## config.mk

```make
export PLATFORM = ihp-sg13g2
export DESIGN_NAME = swizzle_stream
export DESIGN_NICKNAME = d
export VERILOG_FILES = /design/src/rtl/scpad_pkg.sv /design/src/rtl/swizzle_lane_calc.sv /design/src/rtl/swizzle_stream.sv
export SDC_FILE = /design/constraint.sdc
export NUM_CORES = 1
export LEC_CHECK = 0
export BUFFER_PORTS_ARGS = -buffer_cell sg13g2_buf_2
export CORE_UTILIZATION = 30
export CTS_CLUSTER_DIAMETER = 30
export DETAILED_ROUTE_END_ITERATION = 10
export PLACE_DENSITY_LB_ADDON = 0.3
export SYNTH_ARGS = -nofsm -noshare
export SYNTH_HDL_FRONTEND = slang
export SYNTH_SLANG_ARGS = --single-unit
```

## constraint.sdc

```tcl
create_clock -name CLK -period 2.1 [get_ports CLK]
set_clock_uncertainty 0.05 [all_clocks]
set_input_delay 0.315 -clock CLK [delete_from_list [all_inputs] [get_ports CLK]]
set_output_delay 0.315 -clock CLK [all_outputs]
set_load 0.02 [all_outputs]
```

## src/rtl/scpad_pkg.sv

```systemverilog
// Shared types and default geometry for the scratchpad swizzle stream.
package scpad_pkg;

    localparam int NUM_COLS  = 32;
    localparam int NUM_ROWS  = 1024;
    localparam int COL_IDX_W = $clog2(NUM_COLS);
    localparam int ROW_IDX_W = $clog2(NUM_ROWS);

    typedef enum logic {
        IDLE = 1'b0,
        RUN  = 1'b1
    } swizzle_state_t;

    typedef struct packed {
        logic [NUM_COLS-1:0]           valid;
        logic [NUM_COLS*COL_IDX_W-1:0] shift;
        logic [NUM_COLS*ROW_IDX_W-1:0] slot;
    } xbar_desc_t;

    typedef struct packed {
        logic [ROW_IDX_W-1:0] spad_addr;
        logic [COL_IDX_W-1:0] num_rows;
        logic [COL_IDX_W-1:0] num_cols;
        logic                 row_or_col;
        logic                 xor_en;
    } swizzle_req_t;

    // Index of the final beat: rows in row-major, columns in column-major.
    function automatic logic [COL_IDX_W-1:0] last_beat_idx(input swizzle_req_t r);
        return r.row_or_col ? r.num_rows : r.num_cols;
    endfunction

endpackage

```

## src/rtl/swizzle_lane_calc.sv

```systemverilog
// Combinational per-lane descriptor field: enable, bank shift and slot row for one lane.
module swizzle_lane_calc #(
    parameter int COL_IDX_W = 5,
    parameter int ROW_IDX_W = 10
) (
    input  logic [COL_IDX_W-1:0] lane,
    input  logic [COL_IDX_W-1:0] beat,
    input  logic [ROW_IDX_W-1:0] spad_addr,
    input  logic [COL_IDX_W-1:0] num_rows,
    input  logic [COL_IDX_W-1:0] num_cols,
    input  logic                 row_or_col,
    input  logic                 xor_en,
    output logic                 valid,
    output logic [COL_IDX_W-1:0] shift,
    output logic [ROW_IDX_W-1:0] slot
);

    logic [ROW_IDX_W-1:0] offs;
    logic [ROW_IDX_W-1:0] abs_addr;
    logic [COL_IDX_W-1:0] idx;

    // Row-major walks the beat down the rows; column-major spreads lanes across rows.
    assign offs     = ROW_IDX_W'(row_or_col ? beat : lane);
    assign abs_addr = spad_addr + offs;
    assign idx      = row_or_col ? lane : beat;

    assign valid = row_or_col ? (lane <= num_cols) : (lane <= num_rows);
    assign shift = xor_en ? (idx ^ abs_addr[COL_IDX_W-1:0]) : idx;
    assign slot  = abs_addr;

endmodule

```

## src/rtl/swizzle_stream.sv

```systemverilog
// Streams one crossbar descriptor per tile beat; SWIZZLE_STREAM_PERF_EN adds tile/stall counters.
//  state | meaning
//  IDLE  | ready for a tile request, no descriptor presented
//  RUN   | presenting desc_* for beat desc_beat until the last one is taken
module swizzle_stream
    import scpad_pkg::*;
#(
    parameter int NUM_COLS  = scpad_pkg::NUM_COLS,
    parameter int NUM_ROWS  = scpad_pkg::NUM_ROWS,
    parameter int COL_IDX_W = $clog2(NUM_COLS),
    parameter int ROW_IDX_W = $clog2(NUM_ROWS)
) (
    input  logic                           CLK,
    input  logic                           nRST,
    input  logic                           flush,
    input  logic                           req_valid,
    output logic                           req_ready,
    input  logic [ROW_IDX_W-1:0]           req_spad_addr,
    input  logic [COL_IDX_W-1:0]           req_num_rows,
    input  logic [COL_IDX_W-1:0]           req_num_cols,
    input  logic                           req_row_or_col,
    input  logic                           req_xor_en,
    output logic                           desc_valid,
    input  logic                           desc_ready,
    output logic [NUM_COLS-1:0]            desc_valid_mask,
    output logic [NUM_COLS*COL_IDX_W-1:0]  desc_shift_mask,
    output logic [NUM_COLS*ROW_IDX_W-1:0]  desc_slot_mask,
    output logic [COL_IDX_W-1:0]           desc_beat,
    output logic                           desc_last,
    output logic                           busy
`ifdef SWIZZLE_STREAM_PERF_EN
    ,
    output logic [31:0]                    perf_tiles,
    output logic [31:0]                    perf_stalls
`endif
);

    swizzle_state_t state_q, state_d;
    swizzle_req_t   req_q, src;
    logic [COL_IDX_W-1:0] beat_q, beat_src;
    logic                 last_q, last_d;
    xbar_desc_t           desc_q;

    logic [NUM_COLS-1:0]           valid_d;
    logic [NUM_COLS*COL_IDX_W-1:0] shift_d;
    logic [NUM_COLS*ROW_IDX_W-1:0] slot_d;

    logic hs, accept, advance;

    assign hs      = (state_q == RUN) && desc_ready;
    assign accept  = (state_q == IDLE) && req_valid && !flush;
    assign advance = hs && !last_q && !flush;

    always_ff @(posedge CLK or negedge nRST) begin
        if (!nRST) state_q <= IDLE;
        else       state_q <= state_d;
    end

    always_comb begin
        state_d = state_q;
        if (flush) begin
            state_d = IDLE;
        end else begin
            case (state_q)
                IDLE:    if (req_valid) state_d = RUN;
                RUN:     if (desc_ready && last_q) state_d = IDLE;
                default: state_d = IDLE;
            endcase
        end
    end

    always_comb begin
        req_ready  = (state_q == IDLE);
        desc_valid = (state_q == RUN);
        busy       = (state_q != IDLE);
    end

    // In IDLE the lanes evaluate beat 0 of the incoming request, otherwise the next beat of the latched one.
    always_comb begin
        src      = req_q;
        beat_src = beat_q + 1'b1;
        if (state_q == IDLE) begin
            src.spad_addr  = req_spad_addr;
            src.num_rows   = req_num_rows;
            src.num_cols   = req_num_cols;
            src.row_or_col = req_row_or_col;
            src.xor_en     = req_xor_en;
            beat_src       = '0;
        end
        last_d = (beat_src == last_beat_idx(src));
    end

    for (genvar k = 0; k < NUM_COLS; k++) begin : g_lane
        swizzle_lane_calc #(
            .COL_IDX_W (COL_IDX_W),
            .ROW_IDX_W (ROW_IDX_W)
        ) u_lane (
            .lane       (COL_IDX_W'(k)),
            .beat       (beat_src),
            .spad_addr  (src.spad_addr),
            .num_rows   (src.num_rows),
            .num_cols   (src.num_cols),
            .row_or_col (src.row_or_col),
            .xor_en     (src.xor_en),
            .valid      (valid_d[k]),
            .shift      (shift_d[k*COL_IDX_W +: COL_IDX_W]),
            .slot       (slot_d[k*ROW_IDX_W +: ROW_IDX_W])
        );
    end

    always_ff @(posedge CLK or negedge nRST) begin
        if (!nRST) begin
            req_q  <= '0;
            beat_q <= '0;
            last_q <= 1'b0;
            desc_q <= '0;
        end else if (accept || advance) begin
            if (accept) req_q <= src;
            beat_q       <= beat_src;
            last_q       <= last_d;
            desc_q.valid <= valid_d;
            desc_q.shift <= shift_d;
            desc_q.slot  <= slot_d;
        end
    end

    assign desc_valid_mask = desc_q.valid;
    assign desc_shift_mask = desc_q.shift;
    assign desc_slot_mask  = desc_q.slot;
    assign desc_beat       = beat_q;
    assign desc_last       = last_q;

`ifdef SWIZZLE_STREAM_PERF_EN
    // Counters survive flush so software can read totals across aborted tiles.
    always_ff @(posedge CLK or negedge nRST) begin
        if (!nRST) begin
            perf_tiles  <= '0;
            perf_stalls <= '0;
        end else begin
            if (hs && last_q)             perf_tiles  <= perf_tiles + 32'd1;
            if (desc_valid && !desc_ready) perf_stalls <= perf_stalls + 32'd1;
        end
    end
`endif

endmodule
```

== Word-level counts from Yosys, hierarchy flattened ==
Cells that the tools add are included.
Widths: inputs -> output; s select.

* Bits in registers: 541
* Input port bits: 27

* Add/sub/neg operators: 33
* Magnitude comparators: 64
* Equal/unequal tests: 1
* Mux-type cells: 135
* Bitwise operators: 33
* Reduce and logical (&&, ||, !) cells: 10

{| class="wikitable"
|+ Operators with widths
! cell !! number
|-
| $mux 5 || 98
|-
| $add 10x10->10 || 32
|-
| $le 5x5->1 const A || 32
|-
| $xor 5x5->5 || 32
|-
| $le 4x5->1 const A || 16
|-
| $le 3x5->1 const A || 8
|-
| $mux 1 || 35
|-
| $mux 22 || 1
|-
| $le 1x5->1 const A || 4
|-
| $le 2x5->1 const A || 4
|-
| $logic_and 1x1->1 || 6
|-
| $add 5x1->5 const B || 1
|-
| $eq 5x5->1 || 1
|-
| $logic_not 1->1 || 2
|-
| $pmux 1 s2 || 1
|-
| $reduce_and 2->1 || 1
|-
| $logic_or 1x1->1 || 1
|-
| $not 1->1 || 1
|}

== Logic depth before layout (Yosys ltp) ==
Gate-level depths: netlist of run 1.

* Depth after elaboration: 6
* Mapped depth: 16

== Hierarchy ==
Synthesis of run 1 repeated with hierarchy kept, for this count alone.

* Cell total of the unflattened synthesis: 6692
* Area total of the unflattened synthesis: 94467.3 µm²

{| class="wikitable"
|+ By module, submodules not included
! module !! instances !! cells each !! area an instance (µm²) !! seq. area each (µm²)
|-
| swizzle_lane_calc || 32 || 171 || 1718.1 || 0.0
|-
| swizzle_stream || 1 || 1220 || 39488.6 || 26502.9
|}

== Worst setup path after synthesis of run 1 ==
Ideal clock, no wire load.

* Kind: register -> register
* Start point: register beat_q[1] (netlist: desc_beat[1])
* End point: register desc_q (netlist bit desc_slot_mask[288])
* Data arrival time: 1783 ps
* Required time: 1922 ps
* Slack: 138 ps
* Cell stages (with the launch flop): 17
* Cells stage by stage: dfrbpq_1 buf_16 nand3_1 buf_8 xor2_1 nor2_1 buf_4 o21ai_1 buf_4 nand2_2 buf_8 buf_8 a221oi_1 buf_4 nor2_1 xnor2_1 o21ai_1

* Cells in the longest elaborated chain, start to end: 4

{| class="wikitable"
|+ Ends and longest elaborated chain
! item !! RTL line !! RTL
|-
| start: declaration || swizzle_stream.sv:40 || <nowiki>logic [COL_IDX_W-1:0] beat_q, beat_src;</nowiki>
|-
| start signal: assignment || swizzle_stream.sv:119 || <nowiki>beat_q <= beat_src;</nowiki>
|-
| $add 5x1->5 || swizzle_stream.sv:81 || <nowiki>beat_src = beat_q + 1'b1;</nowiki>
|-
| $mux 5 || swizzle_stream.sv:82 || <nowiki>if (state_q == IDLE) begin</nowiki>
|-
| $mux 5 || swizzle_lane_calc.sv:23 || <nowiki>assign offs = ROW_IDX_W'(row_or_col ? beat : lane);</nowiki>
|-
| $add 10x10->10 || swizzle_lane_calc.sv:24 || <nowiki>assign abs_addr = spad_addr + offs;</nowiki>
|-
| end: declaration || swizzle_stream.sv:42 || <nowiki>xbar_desc_t desc_q;</nowiki>
|}

Every way passes these cells.
A chain may end at the register's enable or synchronous reset.

== Final worst setup path of run 1 ==
* Start point: input port req_spad_addr[1]
* End point: register desc_q (netlist bit desc_slot_mask[126])

* Cells in the longest elaborated chain, start to end: 2

{| class="wikitable"
|+ Ends and longest elaborated chain
! item !! RTL line !! RTL
|-
| start: declaration || swizzle_stream.sv:18 || <nowiki>input logic [ROW_IDX_W-1:0] req_spad_addr,</nowiki>
|-
| $mux 22 || swizzle_stream.sv:82 ||
|-
| $add 10x10->10 || swizzle_lane_calc.sv:24 ||
|}

Every way passes these cells.

==> results.json, run 1 <==
{
  "netSwitchingFraction": 0.2770,
  "cts_tree": "built",
  "final_nets": 3089,
  "wl_um": 113000,
  "critical_path.n_buffers_inverters": 3,
  "critPathSlowestCell": "sg13g2_dlygate4sd3_1",
  "fillCellCount": 7479,
  "hold_class": "in -> reg",
  "num_rows": 91,
  "coreArea_sq_um": 119900,
  "area_delta_synth_final_pct": 31.83,
  "cts_num_sinks": 345,
  "tightest_slew_ns": 0.4232,
  "first_global_vias": 18940,
  "critPathMaxFanout": 5,
  "synthesized_area_sq_um": 36530,
  "cts_max_path_buffers": 3,
  "insertion_delay_ns": 0.35,
  "setup.worst_path.end": "desc_slot_mask[126]$_DFFE_PN0P_",
  "switching_power_of_the_nets_mw": 9.036,
  "n_tap_cell": 0,
  "synthCells": 2370,
  "cts-root-buf": "sg13g2_buf_16",
  "die_area_sq_um": 147400,
  "gp_congestion": 0.5654,
  "number_of_hold_violations_in_the_final_report": 0,
  "grt_overflow_total": 0,
  "dominantRegCellSynth": "sg13g2_dfrbpq_1",
  "detail_route.iter0.violations": 1016,
  "worstRegToRegCells": 10,
  "post_synth_num_cell_types": 36,
  "grt_start_max_net_pins": 17,
  "max-slew-margin-rel": 0.8312,
  "drive_above_1_share": 0.2804,
  "port-buffer-count": 547,
  "drc_errors": 0,
  "cellLeakagePower_nw": 4851,
  "achievable-frequency_mhz": 496.5,
  "rr_endpoint": "desc_shift_mask[69]$_DFFE_PN0P_",
  "grt_first_pass_wirelength_um": 160000,
  "timing.reg2reg.setup_slack_ns": 0.09,
  "critical_path.cell_chain": "dlygate4sd3_1 -> buf_2 -> nand2b_1 -> a221oi_1 -> nand2b_1 -> a21oi_2 -> buf_1 -> a21oi_2 -> a21oi_2 -> o21ai_1 -> nand2b_1 -> o21ai_1",
  "io_pins": 548,
  "delay_heaviest_family_cp": "compound AO/OA/AOI/OAI gates",
  "crit-reg2reg-launch": "desc_beat[2]$_DFFE_PN0P_",
  "stdcell_count": 3145,
  "whs_ns": 0.07575,
  "vias": 18690,
  "total_half_perimeter_wirelength_after_legalization_and_detailed_placement_um": 92510,
  "gr-usage-all-layers": 0.09703,
  "die_h_um": 384.0,
  "critPathLaunchType": "input port",
  "fin_setup_tns_ns": 0,
  "synth_fp_nets": 2397,
  "final_min_period_over_clock_period": 0.9591,
  "critical_path.startpoint": "req_spad_addr[1]",
  "finalCoreUtilization": 0.4018,
  "setup_viol": 0,
  "route.antenna.remaining_nets": 0,
  "synth-warning-count": 1,
  "power.share.clock": 0.401,
  "hold_start": "flush",
  "period_needed_ns": 2.014,
  "drv_fanout": 1,
  "via_per_inst": 5.941,
  "placed_cells": 2888,
  "worstSetupPathDepth": 12,
  "cp_data_required_time_ns": 2.26,
  "clkSlewWorstSetupHoldPaths_ns": 0.02,
  "total_power_mw": 32.62,
  "detail_route.first_pass.iterations": 5,
  "cts_made_buffers": 124,
  "cp-end-kind": "register",
  "maxCapViolCount": 0,
  "antenna_violations_before_repair": 0,
  "share_seq_of_total_power": 0.368,
  "insertedDiodeCount": 0,
  "cts_max_level": 4,
  "fp.dieW_um": 384.0,
  "vdd_drop_max_mv": 13.86,
  "violated_checks": "max-fanout violations",
  "synth-seq-area-share": 0.4627,
  "synth_area_per_cell_sq_um": 15.41,
  "synth-seq-cells": 345,
  "post_drt_wl_per_cell_um": 35.94,
  "cp.arrival_ns": 2.17,
  "grt_setup_unrepaired": "no",
  "timing_worst_setup_path_type": "in -> reg",
  "p_int_mw": 23.58,
  "status": "finished with violations",
  "p_per_area_nw_per_um2": 677.3,
  "combPwrFrac": 0.231,
  "slowest_delay_ns": 0.36,
  "final-max-slew-violation-count": 0,
  "initial_core_util": 0.3048
}
[cells in the mapped netlist, types with 25 or more instances]
cell	number	area share
sg13g2_nand2_1	355	0.071
sg13g2_buf_1	345	0.069
sg13g2_dfrbpq_1	345	0.46
sg13g2_o21ai_1	338	0.084
sg13g2_xnor2_1	190	0.075
sg13g2_nor2_1	128	0.025
sg13g2_a21oi_1	76	0.019
sg13g2_a22oi_1	55	0.016
sg13g2_a21o_1	54	0.019
sg13g2_inv_1	51	0.0076
sg13g2_buf_2	50	0.012
sg13g2_mux2_1	46	0.023
sg13g2_buf_4	39	0.015
sg13g2_nand2b_1	39	0.0097
sg13g2_xor2_1	38	0.015
sg13g2_and2_1	27	0.0067
sg13g2_nor3_1	27	0.0067
sg13g2_a221oi_1	25	0.0099
[routing by layer]
layer	global-route usage	wire, um
Metal5	0	80
Metal4	0.003206	3563
Metal3	0.1635	51920
Metal2	0.2271	57460
[through the flow]
step / setup WS, ns / cell area [sq um]
after CTS: 0.001701 / 47690
final: 0.08579 / 48160
after global routing: 0.002316 / 48160
after global placement: -0.08622 / 40830
after floorplan: 0.1385 / 36530
after detailed placement: -0.1208 / 40830
[layout by cell type, fill, tap and decap left out, types with 29 or more instances in the layout]
| cell | Yosys | layout |
|---|---|---|
| sg13g2_mux2_1 | 46 | 46 |
| sg13g2_buf_2 | 50 | 597 |
| sg13g2_nand2b_1 | 39 | 39 |
| sg13g2_a21oi_1 | 76 | 74 |
| sg13g2_nand2_1 | 355 | 352 |
| sg13g2_nor2_1 | 128 | 126 |
| sg13g2_a21o_1 | 54 | 49 |
| sg13g2_xnor2_1 | 190 | 190 |
| sg13g2_dfrbpq_1 | 345 | 341 |
| sg13g2_inv_1 | 51 | 80 |
| sg13g2_o21ai_1 | 338 | 338 |
| sg13g2_buf_1 | 345 | 390 |
| sg13g2_buf_16 | 4 | 131 |
| sg13g2_buf_8 | 13 | 29 |
| sg13g2_xor2_1 | 38 | 38 |
| sg13g2_a22oi_1 | 55 | 55 |
[cell families after synthesis]
group / synth area share
AOI/OAI and AO/OA: 0.1570
xor gates and xnor gates: 0.09060
buffers and inverters: 0.1177
DFF: 0.4627
muxes: 0.02285
and+or+nand+nor: 0.1492
[worst min path at each step]
stage / endpoint / slack (ns) / depth (start not counted)
global route: req_q[11]$_DFFE_PN0P_ / 0.02 / 2
detailed placement: desc_slot_mask[307]$_DFFE_PN0P_ / 0.23 / 2
CTS: busy$_DFF_PN0_ / 0.02 / 2
global placement: desc_slot_mask[86]$_DFFE_PN0P_ / 0.22 / 2
floorplan: req_q[17]$_DFFE_PN0P_ / 0.25 / 1
finish: busy$_DFF_PN0_ / 0.08 / 2
[power by group through the flow]
stage                     Combinational (mW)  Clock (mW)  Sequential [mW]
final                                   7.54        13.1             12.0
after global routing                    8.15        13.5             12.2
after CTS                               7.56        13.1             12.0
after floorplan                         3.59           0             12.6
after detailed placement                7.51           0             12.1
after global placement                  7.46           0             12.0
[repair_timing]
action / CTS / global route
hold endpoints to repair: 0 / 1
setup buffers: 7 / 40
gates cloned: 0 / 0
endpoints found under the setup margin: 54 / 227
pin swaps: 2 / 24
hold buffers: 0 / 1
gates resized for setup: 8 / 36
[final cells by class]
type                    count  area, sq um  area share
clock inverters            61        426.4    0.008854
flip-flops and latches    345        16910      0.3511
multi-input cells        1522        15400      0.3198
inverters                  52        288.5    0.005991
repair buffers           1017         8793      0.1826
clock buffers             148         6343      0.1317
[worst register-to-register path, stage by stage, from the launching register on]
cell and delay, ns:
sg13g2_dfrbpq_1 0.23, sg13g2_and4_1 0.23, sg13g2_mux2_1 0.16, sg13g2_buf_1 0.20, sg13g2_nand2_1 0.14, sg13g2_xnor2_1 0.22
sg13g2_nor3_1 0.08, sg13g2_nor3_1 0.13, sg13g2_nand4_1 0.16, sg13g2_xor2_1 0.14, sg13g2_o21ai_1 0.14
[state kept, by name, summed over array words and instances, names as in the netlist]
signal / flops
desc_shift_mask: 62
desc_beat: 5
busy: 1
req_q: 22
desc_slot_mask: 222
desc_valid_mask: 32
desc_last: 1
Power figures use the tool's default switching activity.
==> run 2, diff against run 1 <==
CORE_UTILIZATION = 48   (was 30)
==> results.json, run 2 (same netlist as run 1, synthesis figures left out) <==
{
  "status": "finished with violations",
  "violated_checks": "max-fanout violations",
  "num_rows": 72,
  "antenna_violations_before_repair": 0,
  "hold_class": "in -> reg",
  "final_min_period_over_clock_period": 0.9787,
  "gp_congestion": 0.6161,
  "wl_um": 104800,
  "cts_max_path_buffers": 3,
  "cts-root-buf": "sg13g2_buf_8",
  "p_per_area_nw_per_um2": 674.3,
  "area_delta_synth_final_pct": 31.68,
  "die_area_sq_um": 96640,
  "total_power_mw": 32.43,
  "setup_viol": 0,
  "cts_max_level": 4,
  "placed_cells": 2887,
  "n_tap_cell": 0,
  "vias": 19350,
  "io_pins": 548,
  "gr-usage-all-layers": 0.1351,
  "via_per_inst": 6.173,
  "cellLeakagePower_nw": 2112,
  "critPathLaunchType": "register",
  "max-slew-margin-rel": 0.8214,
  "cp-end-kind": "register",
  "grt.busiest_layer": "Metal2",
  "grt_first_pass_wirelength_um": 149800,
  "cts_num_sinks": 345,
  "rr_endpoint": "desc_shift_mask[152]$_DFFE_PN0P_",
  "maxCapViolCount": 0,
  "stdcell_count": 3134,
  "detail_route.iter0.violations": 1515,
  "port-buffer-count": 547,
  "die_h_um": 310.9,
  "use_metal4": 0.007628,
  "vdd_drop_max_mv": 17.71,
  "finalCoreUtilization": 0.6415,
  "grt_start_max_net_pins": 17,
  "register_area_sq_um": 16910,
  "timing_worst_setup_path_type": "reg -> reg",
  "most_common_library_cell_in_the_layout_ignoring_fill_and_taps": "sg13g2_buf_2",
  "insertion_delay_ns": 0.42,
  "fillCellCount": 3647,
  "grt_use_metal3": 0.2253,
  "drive_above_1_share": 0.2814,
  "critPathMaxFanout": 8,
  "timing.reg2reg.setup_slack_ns": 0.04,
  "grt_setup_unrepaired": "yes",
  "critical_path.startpoint": "busy$_DFF_PN0_",
  "fp.dieW_um": 310.9,
  "mostFrequentLayoutCells": "sg13g2_buf_2, sg13g2_buf_1, sg13g2_nand2_1",
  "multi_input_comb_area_sq_um": 15420,
  "coreArea_sq_um": 74990,
  "globalRoutemetal2Util": 0.3165,
  "achievable-frequency_mhz": 486.5,
  "initial_core_util": 0.4872,
  "insertedDiodeCount": 0,
  "period_needed_ns": 2.055,
  "cp_data_required_time_ns": 2.35,
  "tightest_slew_ns": 0.4478,
  "number_of_hold_violations_in_the_final_report": 0,
  "first_global_vias": 18830,
  "setup.worst_path.end": "desc_shift_mask[152]$_DFFE_PN0P_",
  "cts_tree": "built",
  "drc_errors": 0,
  "route.antenna.remaining_nets": 0,
  "drv_fanout": 1,
  "detail_route.first_pass.iterations": 5,
  "total_half_perimeter_wirelength_after_legalization_and_detailed_placement_um": 83370,
  "cp.arrival_ns": 2.30,
  "cts_made_buffers": 115,
  "worstRegToRegCells": 10,
  "final_nets": 3079,
  "grt_overflow_total": 0,
  "crit-reg2reg-launch": "busy$_DFF_PN0_",
  "post_drt_wl_per_cell_um": 33.45,
  "largest_register_ff_count": 222,
  "clkSlewWorstSetupHoldPaths_ns": 0.02,
  "final-max-slew-violation-count": 0
}
==> run 2: what timing repair did <==
item,4_1_cts,5_1_grt
pin swaps,5,30
setup buffers,6,40
hold endpoints to repair,2,0
gates resized for setup,4,47
hold buffers,2,0
endpoints found under the setup margin,56,224
==> run 2: critical path, cell delays in order (launching register included) <==
cell	delay [ns]
sg13g2_dfrbpq_2	0.23
sg13g2_buf_4	0.12
sg13g2_inv_4	0.05
sg13g2_buf_4	0.12
sg13g2_a21o_1	0.14
sg13g2_buf_2	0.14
sg13g2_buf_2	0.12
sg13g2_xnor2_1	0.35
sg13g2_xnor2_1	0.36
sg13g2_a21oi_1	0.13
sg13g2_a21o_1	0.12
==> run 2: how the worst min path moves through the flow <==
stage	from	endpoint	slack (ns)	cells after the start
floorplan	req_q[17]$_DFFE_PN0P_	req_q[17]$_DFFE_PN0P_	0.25	1
global placement	desc_slot_mask[88]$_DFFE_PN0P_	desc_slot_mask[88]$_DFFE_PN0P_	0.22	2
detailed placement	desc_slot_mask[48]$_DFFE_PN0P_	desc_slot_mask[48]$_DFFE_PN0P_	0.23	2
CTS	req_spad_addr[7]	req_q[19]$_DFFE_PN0P_	0.01	2
global route	req_spad_addr[8]	req_q[20]$_DFFE_PN0P_	0.009	2
finish	req_spad_addr[8]	req_q[20]$_DFFE_PN0P_	0.06	2
==> run 2: final cells by class <==
class / count / share of cell area
clock inverters: 49 / 0.006978
clock buffers: 150 / 0.1319
inverters: 52 / 0.005997
repair buffers: 1016 / 0.1831
flip-flops and latches: 345 / 0.3515
multi-input cells: 1522 / 0.3205
==> run 2: per-stage QoR <==
stage / setup TNS, ns / instance area, sq um / setup slack [ns] / hold slack [ns]
after CTS: 0 / 47630 / 0.004005 / 0.009719
after floorplan: 0 / 36530 / 0.1385 / 0.2477
after global routing: -1.179 / 48100 / -0.06634 / 0.009032
final: 0 / 48100 / 0.04468 / 0.05740
after detailed placement: -1.620 / 40830 / -0.1103 / 0.2253
after global placement: -0.01950 / 40830 / -0.01217 / 0.2220
==> run 2: where the power goes <==
group	switching, mW	internal [mW]
sequential	0.789	11.1
combinational	4.87	2.72
clock	3.25	9.70
==> run 2: per-layer routing <==
layer	wire, um	vias to the layer above
Metal1	-	9341
Metal2	49860	9162
Metal3	48760	829
Metal4	6106	14
Metal5	108	-
